[src/rtl/i2c_slv_rx_irq.sv]
// i2c_slv_rx_irq
//   Receive-only I2C target. It answers a host write stream (START, addr+W, N data
//   bytes, STOP) by oversampling SCL/SDA on clk_i. It ACKs its own address and each
//   data byte, and queues the bytes in a small FIFO that the APB side drains. A level
//   interrupt is raised when the FIFO reaches a fill threshold, at end of transfer, or
//   on overflow.
//
//   Optional build macro: I2C_SLV_GLITCH_FILTER_EN. When it is defined, a 3-sample
//   majority filter sits after the synchronizer on both lines. Edges are then seen
//   5 clk after the pad changes, and pulses shorter than 2 clk are rejected. When it
//   is undefined, edges are seen 3 clk after the pad changes and every synced toggle
//   counts.
//
// Ports
//   clk_i       single clock, at least 8x the SCL rate
//   rst_i       synchronous reset, active high
//   scl_i/sda_i asynchronous pad inputs
//   sda_oe_o    1 = pull SDA low (open-drain ACK)
//   slv_addr_i  own 7-bit address, quasi-static
//   irq_en_i    gates irq_o
//   irq_clr_i   one-cycle pulse that clears the eot and overflow sticky flags
//   rdata_o     FIFO head byte; holds the last head while the FIFO is empty
//   rvalid_o    FIFO is not empty
//   rready_i    pops the FIFO when rvalid_o is also high
//   level_o     current FIFO occupancy
//   overflow_o  sticky: a byte arrived while the FIFO was full
//   irq_o       registered level interrupt
module i2c_slv_rx_irq #(
  parameter int FIFO_DEPTH = 8,
  parameter int IRQ_THRESH = 4
) (
  input  logic                          clk_i,
  input  logic                          rst_i,
  input  logic                          scl_i,
  input  logic                          sda_i,
  output logic                          sda_oe_o,
  input  logic [6:0]                    slv_addr_i,
  input  logic                          irq_en_i,
  input  logic                          irq_clr_i,
  output logic [7:0]                    rdata_o,
  output logic                          rvalid_o,
  input  logic                          rready_i,
  output logic [$clog2(FIFO_DEPTH):0]   level_o,
  output logic                          overflow_o,
  output logic                          irq_o
);

  localparam int AW = $clog2(FIFO_DEPTH);
  localparam int LW = AW + 1;

  // ---------------------------------------------------------------- input path
  // Bit 0 is SCL and bit 1 is SDA. All stages preset to 1 so that a reset looks
  // like an idle bus.
  logic [1:0] pad_in;
  logic [1:0] line_cur;
  logic [1:0] line_hist;

  assign pad_in = {sda_i, scl_i};

  genvar gi;
  generate
    for (gi = 0; gi < 2; gi++) begin : g_line
      logic sync1_reg;
      logic sync2_reg;
      logic hist_reg;
`ifdef I2C_SLV_GLITCH_FILTER_EN
      logic [2:0] samp_reg;
      always_ff @(posedge clk_i) begin
        if (rst_i) begin
          sync1_reg <= 1'b1;
          sync2_reg <= 1'b1;
          samp_reg  <= 3'b111;
          hist_reg  <= 1'b1;
        end else begin
          sync1_reg <= pad_in[gi];
          sync2_reg <= sync1_reg;
          samp_reg  <= {samp_reg[1:0], sync2_reg};
          hist_reg  <= line_cur[gi];
        end
      end
      // A single-clock pulse occupies only one of the three samples, so it never wins the vote.
      assign line_cur[gi] = (samp_reg[0] & samp_reg[1]) | (samp_reg[1] & samp_reg[2]) |
                            (samp_reg[0] & samp_reg[2]);
`else
      always_ff @(posedge clk_i) begin
        if (rst_i) begin
          sync1_reg <= 1'b1;
          sync2_reg <= 1'b1;
          hist_reg  <= 1'b1;
        end else begin
          sync1_reg <= pad_in[gi];
          sync2_reg <= sync1_reg;
          hist_reg  <= sync2_reg;
        end
      end
      assign line_cur[gi] = sync2_reg;
`endif
      assign line_hist[gi] = hist_reg;
    end
  endgenerate

  logic scl_s, scl_d, sda_s, sda_d;
  logic start_det, stop_det, scl_rise, scl_fall;

  assign scl_s     = line_cur[0];
  assign scl_d     = line_hist[0];
  assign sda_s     = line_cur[1];
  assign sda_d     = line_hist[1];
  // A START or STOP needs SCL high in both samples, and a bit sample needs an SCL
  // rise. The two can never coincide, so START/STOP always take priority.
  assign start_det = scl_s & scl_d & sda_d & ~sda_s;
  assign stop_det  = scl_s & scl_d & ~sda_d & sda_s;
  assign scl_rise  = scl_s & ~scl_d;
  assign scl_fall  = ~scl_s & scl_d;

  // ---------------------------------------------------------------- FSM
  typedef enum logic [2:0] {
    ST_IDLE, ST_ADDR, ST_ADDR_ACK, ST_DATA, ST_DATA_ACK, ST_IGNORE
  } state_t;

  state_t      state_reg;
  logic [2:0]  bit_cnt_reg;
  logic [6:0]  shift_reg;
  logic        sda_oe_reg;
  logic        pushed_reg;   // at least one byte has been queued since the last START
  logic        eot_reg;
  logic        ovf_reg;

  logic [7:0]    byte_next;
  logic          byte_done;
  logic          fifo_full;
  logic          push;
  logic          pop;
  logic [LW-1:0] count_reg;

  assign byte_next = {shift_reg, sda_s};
  assign byte_done = scl_rise & (bit_cnt_reg == 3'd7);
  assign fifo_full = (count_reg == LW'(FIFO_DEPTH));
  assign push      = (state_reg == ST_DATA) & byte_done & ~fifo_full;
  assign pop       = rready_i & (count_reg != '0);

  always_ff @(posedge clk_i) begin
    if (rst_i) begin
      state_reg   <= ST_IDLE;
      bit_cnt_reg <= 3'd0;
      shift_reg   <= 7'd0;
      sda_oe_reg  <= 1'b0;
      pushed_reg  <= 1'b0;
      eot_reg     <= 1'b0;
      ovf_reg     <= 1'b0;
    end else begin
      // The clear is written first, so any set later in this block overrides it.
      if (irq_clr_i) begin
        eot_reg <= 1'b0;
        ovf_reg <= 1'b0;
      end
      if (start_det) begin
        state_reg   <= ST_ADDR;
        bit_cnt_reg <= 3'd0;
        sda_oe_reg  <= 1'b0;
        pushed_reg  <= 1'b0;
      end else if (stop_det) begin
        state_reg  <= ST_IDLE;
        sda_oe_reg <= 1'b0;
        if (pushed_reg) eot_reg <= 1'b1;
      end else begin
        case (state_reg)
          ST_ADDR: if (scl_rise) begin
            shift_reg   <= byte_next[6:0];
            bit_cnt_reg <= bit_cnt_reg + 3'd1;
            if (bit_cnt_reg == 3'd7)
              state_reg <= (byte_next[7:1] == slv_addr_i && !byte_next[0]) ? ST_ADDR_ACK
                                                                            : ST_IGNORE;
          end
          // ACK window: SDA is pulled low on the 8th SCL fall and released on the 9th.
          ST_ADDR_ACK, ST_DATA_ACK: if (scl_fall) begin
            if (!sda_oe_reg) begin
              sda_oe_reg <= 1'b1;
            end else begin
              sda_oe_reg  <= 1'b0;
              state_reg   <= ST_DATA;
              bit_cnt_reg <= 3'd0;
            end
          end
          ST_DATA: if (scl_rise) begin
            shift_reg   <= byte_next[6:0];
            bit_cnt_reg <= bit_cnt_reg + 3'd1;
            if (bit_cnt_reg == 3'd7) begin
              if (!fifo_full) begin
                state_reg  <= ST_DATA_ACK;
                pushed_reg <= 1'b1;
              end else begin
                ovf_reg   <= 1'b1;
                state_reg <= ST_IGNORE;
              end
            end
          end
          ST_IGNORE: sda_oe_reg <= 1'b0;
          default:   sda_oe_reg <= 1'b0;
        endcase
      end
    end
  end

  // ---------------------------------------------------------------- FIFO
  logic [7:0]    mem [FIFO_DEPTH];
  logic [AW-1:0] wr_ptr_reg, rd_ptr_reg, rd_ptr_next;
  logic [LW-1:0] count_next;
  logic [7:0]    rdata_reg, head_next;
  logic          irq_reg;

  assign rd_ptr_next = rd_ptr_reg + AW'(pop);
  assign count_next  = count_reg + LW'(push) - LW'(pop);

  // The head is kept in a register. When the FIFO was empty, or is about to become
  // empty, the byte being pushed in this cycle becomes the new head directly.
  always_comb begin
    head_next = rdata_reg;
    if (count_next != '0) begin
      if ((count_reg - LW'(pop)) == '0) head_next = byte_next;
      else                               head_next = mem[rd_ptr_next];
    end
  end

  always_ff @(posedge clk_i) begin
    if (push && !rst_i) mem[wr_ptr_reg] <= byte_next;
  end

  always_ff @(posedge clk_i) begin
    if (rst_i) begin
      wr_ptr_reg <= '0;
      rd_ptr_reg <= '0;
      count_reg  <= '0;
      rdata_reg  <= 8'd0;
      irq_reg    <= 1'b0;
    end else begin
      if (push) wr_ptr_reg <= wr_ptr_reg + AW'(1);
      rd_ptr_reg <= rd_ptr_next;
      count_reg  <= count_next;
      rdata_reg  <= head_next;
      irq_reg    <= irq_en_i & ((count_reg >= LW'(IRQ_THRESH)) | eot_reg | ovf_reg);
    end
  end

  assign sda_oe_o   = sda_oe_reg;
  assign rdata_o    = rdata_reg;
  assign rvalid_o   = (count_reg != '0);
  assign level_o    = count_reg;
  assign overflow_o = ovf_reg;
  assign irq_o      = irq_reg;

endmodule
[config.mk]
export PLATFORM = asap7
export DESIGN_NAME = i2c_slv_rx_irq
export DESIGN_NICKNAME = d
export VERILOG_FILES = /design/src/rtl/i2c_slv_rx_irq.sv
export SDC_FILE = /design/constraint.sdc
export NUM_CORES = 1
export LEC_CHECK = 0
export ABC_CLOCK_PERIOD_IN_PS = 680
export BUFFER_PORTS_ARGS = -buffer_cell BUFx2_ASAP7_75t_R
export CAP_MARGIN = 20
export CORE_ASPECT_RATIO = 0.5
export CORE_UTILIZATION = 40
export CORNER = BC
export CTS_BUF_LIST = BUFx2_ASAP7_75t_R
export CTS_CLUSTER_DIAMETER = 25
export DETAILED_ROUTE_END_ITERATION = 10
export PLACE_DENSITY_LB_ADDON = 0.3
export SYNTH_ARGS = -nofsm -noshare
export SYNTH_HDL_FRONTEND = slang
export SYNTH_SLANG_ARGS = --single-unit
[constraint.sdc]
# times in ps, capacitances in fF
create_clock -name clk_i -period 680 [get_ports clk_i]
set_clock_uncertainty 20 [all_clocks]
set_input_delay 34 -clock clk_i [delete_from_list [all_inputs] [get_ports clk_i]]
set_output_delay 34 -clock clk_i [all_outputs]
set_load 5 [all_outputs]
# Word-level counts from Yosys, hierarchy flattened
# Memory sizes are Yosys's and may differ from the RTL's.
# Cells that the tools add are included.
# W data, S select, Z words.
# word_totals
elab_cells	121
inputBits	14
regBits	42
romBits	0
ram_bits	64
latch_bits	0
out_inout_bits	16
mem_count	1
# op_classes
eq_ne	20
shifts	0
magnitude_cmp	1
n_mul	0
div	0
n_addsub	6
n_reduce_logical	20
muxes	32
n_bitwise	22
# mem_list
memory	words	width	rd	rd_clocked_by_memory_dff	wr	line	text
mem	8	8	1	0	1	206	logic [7:0] mem [FIFO_DEPTH];
# ops
op	count
$mux W3	10
$ne A4 B4 Y1 const B	6
$mux W1	18
$reduce_and A7 Y1	2
$and A1 B1 Y1	12
$ne A2 B2 Y1 const B	6
$reduce_and A5 Y1	2
$pmux W3 S3	1
$mux W8	1
$not A1 Y1	8
$reduce_bool A4 Y1	2
$sub A4 B1 Y4	2
$eq A7 B7 Y1	1
$add A3 B1 Y3 const B	2
$eq A3 B2 Y1 const B	2
$eq A3 B3 Y1 const B	2
$pmux W3 S2	1
$reduce_or A2 Y1	3
$reduce_bool A5 Y1	1
$add A4 B1 Y4	1
$eq A4 B4 Y1 const B	1
$ge A4 B3 Y1 const B	1
$logic_not A4 Y1	1
$reduce_and A4 Y1	1
other kinds (11)	14

# Logic depth before layout (Yosys ltp)
# Gate-level depths: netlist of the first run.
# depth
depth_word	8
ltp_mapped	15

# Worst setup path before layout of the first run
# Ideal clock, no wire load.
# synth_path
kind	register to register
from	reg count_reg[3], in the netlist level_o[3]
to	reg rdata_reg[0], in the netlist rdata_o[0]
stages_incl_launch_ff	16
setup_ps	12.9
period_less_slack_ps	393.3
t_arrival_ps	360.3
n_path_buf	3
path_slack_ps	286.7
cell_sequence	DFFHQNx1 -> BUFx2 -> AND4x1 -> NOR2x1 -> OR5x1 -> AND2x2 -> NOR2x1 -> FAx1 -> XOR2x2 -> OA211x2 -> OA21x2 -> AND4x1 -> BUFx6f -> OR2x2 -> BUFx6f -> AOI221x1
# synth_between
elab_chain_len	6
word_cells_on_any_way	13
classes_between	add/sub (4); eq/ne (1); mux (1); bitwise (3); reduce/logical (3); memory (1)
# synth_lines
element	line	text
from (decl)	134	logic [LW-1:0] count_reg;
from (signal assigned)	239	count_reg <= count_next;
$eq A4 B4 Y1	138	assign fifo_full = (count_reg == LW'(FIFO_DEPTH));
$not A1 Y1 (no line)	--	
$and A1 B1 Y1	139	assign push = (state_reg == ST_DATA) & byte_done & ~fifo_full;
$add A4 B1 Y4	213	assign count_next = count_reg + LW'(push) - LW'(pop);
$sub A4 B1 Y4	213	
$reduce_bool A4 Y1	219	if (count_next != '0) begin
to (signal assigned)	240	rdata_reg <= head_next;
to (decl)	209	logic [7:0] rdata_reg, head_next;
# Several ways; a longest one is shown, not always the timed one.
# A chain may end at the register's enable or synchronous reset.

# Worst setup path in the final report of the first run
# layout_path
from	reg count_reg[3], in the netlist level_o[3]
to	reg rdata_reg[1], in the netlist rdata_o[1]
# Same word-level chain as after synthesis.

==> metrics.md, run 1 <==
| Metric | Value |
|---|---|
| Worst r2r src | level_o[3]$_SDFF_PP0_ |
| Top-Level Pins | 30 |
| Worst-path clk slew | between 30 and 40 ps |
| CTS tree | done |
| Crit Path Max Fanout | 31 |
| First-pass GRT wire length | 2961 um |
| Layout area overhead | 1.733% |
| Final Hold Viols | 0 |
| Crit path from | level_o[3]$_SDFF_PP0_ |
| Share of cells above drive strength 1 | 0.3338 |
| Max reg flops | 64 |
| Final ANT Viol Nets | 0 |
| Register area share after synthesis | 0.3531 |
| Post-route minimum period | around 480 ps |
| CTS buffer count | 9 |
| # Post-CTS Setup Buffers | 0 |
| PD cells | about 8500 mW/mm^2 |
| IO buf count | 29 |
| Worst r2r dst | rdata_o[1]$_SDFFE_PP0P_ |
| CP Launch Type | flop |
| Slowest Stage Delay on Critical Path | roughly 67 ps |
| Vias in the first global route | approximately 5,500 |
| WP data required | ~710 ps |
| Initial DRC count | between 150 and 200 |
| DR DRC count | 0 |
| Unrepaired setup endpoints after global routing | false |
| Max VDD drop | approximately 2.5 mV |
| Synth unique cells | 37 |
| FP Rows | 38 |
| M4 WL | between 150 and 200 um |
| Worst-Skew Late Latency | 55 ps |
| Largest net degree at the start of global routing | between 40 and 50 |
| Global-route congestion overflow total | 0 |
| Starting Density | 0.4093 |
| Largest cells by area after synthesis | DFFHQNx1 (35%), OA21x2 (8.7%), NAND2x1 (6.7%), OR3x1 (4.4%), OA211x2 (3.9%) |
| Final setup fails | 0 |
| Synth warn | 1 |
| Sink Count | ~110 |
| Final worst-path cycle share | 0.7015 |
| Synth area leader | DFFHQNx1 |
| MaxCap Viol Count | 0 |
| Die width | about 23 um |
| Fmax | ~2100 MHz |
| R2R Setup Slk | between 200 and 250 ps |
| CP Capture Point | rdata_o[1]$_SDFFE_PP0P_ |
| Design Power | 0.0007613 W |
| Reg2Reg Depth | 13 |
| Synth cell count leaders | DFFHQNx1 (106), INVx1 (76), OA21x2 (75) |
| Via density | slightly above 8 |
| ANT cells | 0 |
| Core ar. | about 210 um^2 |
| Worst Setup End Kind | flop |
| Ys flop type | DFFHQNx1 |
| H-tree levels | 3 |
| Mean Syn Cell Area | 0.1280 um^2 |
| Worst EP arrival | approximately 500 ps |
| Layout Cells excl Fill | about 770 |
| Syn nets | approximately 700 |
| Hpwl dp | roughly 1300 um |
| Placed insts | 732 |
| Async SR Flop Fraction | 0 |
| Synth top area share | 0.3531 |
| Relative slew margins | 0.4166 |
| Routed wl M3 | about 900 um |
| Routed via count | ~6,200 |
| Cells along the critical path | AND4x1, BUFx3, NOR2x1, OR5x1, AND2x2, NOR2x1, FAx1, XOR2x2, OA211x2, OA21x2, AND4x1, OR2x2, AOI221x1 |
| Slowest cell on crit path | DFFHQNx1 |
| Die Y | approximately 12 um |
| Leak Pwr | roughly 54 nW |
| Nets | ~700 |
| DR pass1 iterations | 4 |
| Status | finished, final reports clean |
| Final wirelength | between 1500 and 2000 um |
| Cell with the most instances after synthesis | DFFHQNx1 |
| Wire length on M2 | approximately 840 um |
| RePlAce Congestion | 0.5906 |
| Die area | 285.6 um^2 |
| Setup_tns | 0 ps |
| Post-DR wirelength/cell | between 2 and 3 um |
| Mapped Area | between 80 and 90 um^2 |
| HP Class | in2reg |
| Least-Margin Pin Slew | roughly 190 ps |
| Fill count | approximately 1,000 |
| #FFs+latches synth | approximately 110 |
| Critical path type | reg2reg |
| Final Max Tran Viols | 0 |
| Cells after synthesis | 684 |
| CTS root buffer | BUFx2 |
| CTS max path bufs | 2 |
| Tot GR Track Use | 0.08225 |
routing by layer:
metal | part of all wire | global-route usage
M2 | 0.44 | 0.2036
M3 | 0.46 | 0.1585
M4 | 0.085 | 0.02257
M5 | 0.017 | 0.01433
M6 | 0 | 0
M7 | 0 | 0
cell type report:
cell class	count	area, um^2	area share
clock buffer	9	0.6561	0.007367
clock inverter	7	0.5540	0.006221
inverter	76	3.324	0.03733
multi-input combinational	442	47.78	0.5365
sequential	106	30.91	0.3471
tap	76	2.216	0.02489
timing repair buffer	49	3.616	0.04060
stage by stage:
step,cell area [um^2],worst slack [ps],utilization,hold slack [ps]
after floorplan,87.54,286.7,-,10.38
after global routing,89.05,187.6,0.4164,1.075
after detailed placement,86.61,205.3,0.4050,10.83
final,89.05,203.0,0.4164,1.207
after global placement,86.61,211.0,0.4050,10.90
after CTS,88.98,205.5,0.4161,0.6782
where the power goes:
part	internal [W]	total (W)	switching [W]
clock network	0.0000247	0.000109	0.0000848
registers	0.000260	0.000284	0.0000248
logic	0.000162	0.000367	0.000205
total	0.000446	0.000761	0.000315
worst min path at each step:
stage,depth (start not counted),endpoint,slack (ps),startpoint
3_3_place_gp,1,g_line[1].sync2_reg$_SDFF_PP1_,11,g_line[1].sync1_reg$_SDFF_PP1_
2_1_floorplan,1,g_line[0].sync2_reg$_SDFF_PP1_,10,g_line[0].sync1_reg$_SDFF_PP1_
6_report,4,rdata_o[1]$_SDFFE_PP0P_,1,rst_i
3_5_place_dp,1,g_line[1].sync2_reg$_SDFF_PP1_,11,g_line[1].sync1_reg$_SDFF_PP1_
5_1_grt,4,rdata_o[1]$_SDFFE_PP0P_,1,rst_i
4_1_cts,5,irq_o$_SDFF_PP0_,0.7,irq_en_i
cells in the final DEF (no fill, tap or decap), types with 5 or more instances in the layout:
cell type and count:
OA21x2 75, AOI22x1 7, AO21x1 26, DFFHQNx1 106
AOI21x1 5, AND4x1 15, OR3x1 44, AO32x1 22
AND2x2 17, XNOR2x2 6, AOI221x1 8, NOR2x1 17
BUFx2 55, OR2x2 18, AO221x1 7, OA211x2 29
AND3x1 16, OAI21x1 6, XOR2x2 9, OR4x1 10
INVx1 76, AO22x1 8, AOI211x1 11, AO31x2 7
NAND2x1 67
critical path, delay by kind of cell, from the launching register on:
kind | cells | cell delay (ps)
AND/OR/NAND/NOR | 7 | 228
flip-flops | 1 | 67
AO/OA/AOI/OAI | 3 | 53
XOR/XNOR | 1 | 35
buffers and inverters | 1 | 34
adder cells (fa/ha/maj) | 1 | 28
cells by family (layout without fill, tap and decap cells):
family          after synthesis  count (layout)  share of synthesized area
compound gates              215             215                     0.2981
simple gates                211             211                     0.2179
buf+inv                     136             141                     0.1011
flops                       106             106                     0.3531
xor+xnor                     15              15                    0.02748
fa+ha+maj                     1               1                   0.002332
timing repair:
action,in CTS,in global routing
gates resized for setup,0,0
hold buffers,16,1
hold endpoints to repair,14,1
Power figures use the tool's default switching activity.
==> inputs of run 2 (changes only) <==
ABC_CLOCK_PERIOD_IN_PS = 405   (was 680)
clock period = 405 ps   (was 680 ps; I/O delays follow)
==> run 2 against run 1 <==
Against the previous run:
- via count grew 2.6%
- clock power rose by 77%
- critical endpoint is now rdata_o[0]$_SDFFE_PP0P_
- routed wire length increased by 2.2%
==> metrics.md, run 2 (synthesis gave the netlist of run 1 again) <==
| Metric | Value |
|---|---|
| Status | finished, final reports clean |
| HP Class | in2reg |
| Worst r2r dst | rdata_o[0]$_SDFFE_PP0P_ |
| Final ANT Viol Nets | 0 (unchanged) |
| Worst r2r src | state_reg[2]$_SDFFE_PP0P_ |
| Final worst-path cycle share | 0.9629 (+0.2614) |
| CTS max path bufs | 2 (unchanged) |
| Post-route minimum period | 390.0 ps (-87.05 ps) |
| Worst EP arrival | 414 ps (-94 ps) |
| Fmax | 2564 MHz (+22%) |
| Max reg flops | 64 (unchanged) |
| Util after Layout | 0.4275 (+0.01104) |
| Fill count | 1,041 (-0.57%) |
| Hpwl dp | 1311 um (-0.40%) |
| Slowest cell on crit path | DFFHQNx1 |
| Routed via count | 6,409 (+2.6%) |
| Placed insts | 747 (+2.0%) |
| Layout area overhead | 4.431% |
| Reg2Reg Depth | 14 (+1) |
| PD cells | 14,430 mW/mm^2 (+69%) |
| Die area | 285.6 um^2 (unchanged) |
| Worst-path clk slew | 41 ps (+3 ps) |
| IO buf count | 29 (unchanged) |
| Top sig layer | M6 |
| Final Hold Viols | 0 (unchanged) |
| Top-Level Pins | 30 (unchanged) |
| Setup_tns | 0 ps (unchanged) |
| Core ar. | 213.9 um^2 (unchanged) |
| CTS buffer count | 9 (unchanged) |
| Commonest non-fill, non-tap cell in the layout | DFFHQNx1 |
| Final setup margin | 15.02 ps (-187.9 ps) |
| Wire length on M2 | 825 um (-2.0%) |
| Via density | 8.113 (-0.61%) |
| Crit Path Max Fanout | 7 (-77%) |
| Critical path type | reg2reg |
| Largest net degree at the start of global routing | 40 (-2.4%) |
| Die Y | 12.46 um (unchanged) |
| ANT cells | 0 (unchanged) |
| Area occupied by multi-input gates | 47.78 um^2 (unchanged) |
| Leak Pwr | 56.40 nW (+4.6%) |
| DR DRC count | 0 (unchanged) |
| Reg area | 30.91 um^2 (unchanged) |
| Crit path from | state_reg[2]$_SDFFE_PP0P_ |
| Slowest Stage Delay on Critical Path | 51 ps (-16 ps) |
| RePlAce Congestion | 0.5946 (+0.68%) |
| Final wirelength | 1968 um (+2.2%) |
| H-tree levels | 3 (unchanged) |
| R2R Setup Slk | 15 ps (-188 ps) |
| Vias in the first global route | 5,616 (+2.5%) |
| Post-CTS resize count | 0 (unchanged) |
| Worst-Skew Late Latency | 57 ps (+2 ps) |
| Routed wl M3 | 924 um (+4.1%) |
| Dpl ws | 18.94 ps (-186.4 ps) |
| MaxCap Viol Count | 0 (unchanged) |
| Least-Margin Pin Slew | 137.2 ps (-49.49 ps) |
| M4 WL | 186 um (+14%) |
| Nets | 724 (+3.6%) |
| Final Max Tran Viols | 0 (unchanged) |
| Max VDD drop | 4.293 mV (+72%) |
| Starting Density | 0.4093 (unchanged) |
| Worst Setup End Kind | flop |
| Share of cells above drive strength 1 | 0.3571 (+0.02333) |
| CP Launch Type | flop |
| Design Power | 0.001319 W (+73%) |
| Post-DR wirelength/cell | 2.491 um (-1.1%) |
| Relative slew margins | 0.5712 (+0.1547) |
| Sink Count | 106 (unchanged) |
| Most frequent cells in the layout | DFFHQNx1 (106), INVx1 (76), OA21x2 (75) |
| WP data required | 429 ps (-282 ps) |
| FP Rows | 38 (unchanged) |
| CP Capture Point | rdata_o[0]$_SDFFE_PP0P_ |
| Global-route congestion overflow total | 0 (unchanged) |
| CTS tree | done |
| Unrepaired setup endpoints after global routing | false |
| Layout Cells excl Fill | 790 (+3.3%) |
| Tot GR Track Use | 0.08407 (+0.001820) |
| CTS root buffer | BUFx2 |
| Cells along the critical path | INVx1, OR4x1, OR5x1, AND2x2, NOR2x1, FAx1, BUFx3, OR3x1, NOR2x1, OA21x2, AND4x1, BUFx3, AOI211x1, AOI221x1 |
| First-pass GRT wire length | 3010 um (+1.7%) |
| DR pass1 iterations | 4 (unchanged) |
| Die width | 22.92 um (unchanged) |
| Final setup fails | 0 (unchanged) |
| Initial DRC count | 189 (+17%) |
-- run 2: cell count changes in the layout (fill, tap and decap cells not counted) --
| cell | delta |
|---|---|
| CKINVDCx5p33 | +1 |
| INVx6 | -1 |
| BUFx2 | +8 |
| BUFx3 | +17 |
| INVx3 | -1 |
| INVx4 | -1 |
| INVx5 | +1 |
| INVx8 | +1 |
-- run 2: power by group --
part	internal (W)	total, W	switching (W)	leakage, nW
logic	0.000294	0.000663	0.000369	39.0
clock network	0.0000445	0.000193	0.000148	0.877
registers	0.000436	0.000463	0.0000269	16.5
-- run 2: through the flow --
step | instance area [um^2] | hold WS, ps
floorplan | 87.54 | 0.2584
global placement | 87.92 | 10.98
detailed placement | 87.92 | 10.64
CTS | 91.24 | 1.623
global route | 91.42 | 0.3993
finish | 91.42 | 3.453
-- run 2: layer usage --
layer | up-vias | GRT usage
M2 | 3563 | 0.1989
M4 | 30 | 0.03010
M3 | 363 | 0.1648
M7 | - | 0
M1 | 2451 | -
M5 | 2 | 0.01433
M6 | 0 | 0
-- run 2: what timing repair did --
action,CTS,global route
hold buffers,25,0
setup endpoints to repair,0,7
setup buffers,0,2
hold endpoints to repair,17,0
-- run 2: cell type report --
type / instances / area share
Tap cell: 76 / 0.02424
Clock inverter: 7 / 0.009250
Sequential cell: 106 / 0.3381
Timing Repair Buffer: 74 / 0.06220
Multi-Input combinational cell: 442 / 0.5226
Clock buffer: 9 / 0.007177
Inverter: 76 / 0.03636
-- run 2: how the worst min path moves through the flow --
stage,cells after the start,endpoint,from
detailed placement,1,g_line[1].sync2_reg$_SDFF_PP1_,g_line[1].sync1_reg$_SDFF_PP1_
finish,6,g_line[0].sync1_reg$_SDFF_PP1_,scl_i
global placement,1,g_line[1].sync2_reg$_SDFF_PP1_,g_line[1].sync1_reg$_SDFF_PP1_
global route,6,g_line[0].sync1_reg$_SDFF_PP1_,scl_i
floorplan,1,irq_o$_SDFF_PP0_,irq_en_i
CTS,6,g_line[0].sync1_reg$_SDFF_PP1_,scl_i
-- run 2: worst max-delay path: cells and delay by family, from the launching register on --
| family | cells | cell delay (ps) |
|---|---|---|
| AO/OA/AOI/OAI | 3 | 45 |
| adder cells (fa/ha/maj) | 1 | 22 |
| buffers and inverters | 3 | 64 |
| flip-flops | 1 | 51 |
| AND/OR/NAND/NOR | 7 | 172 |
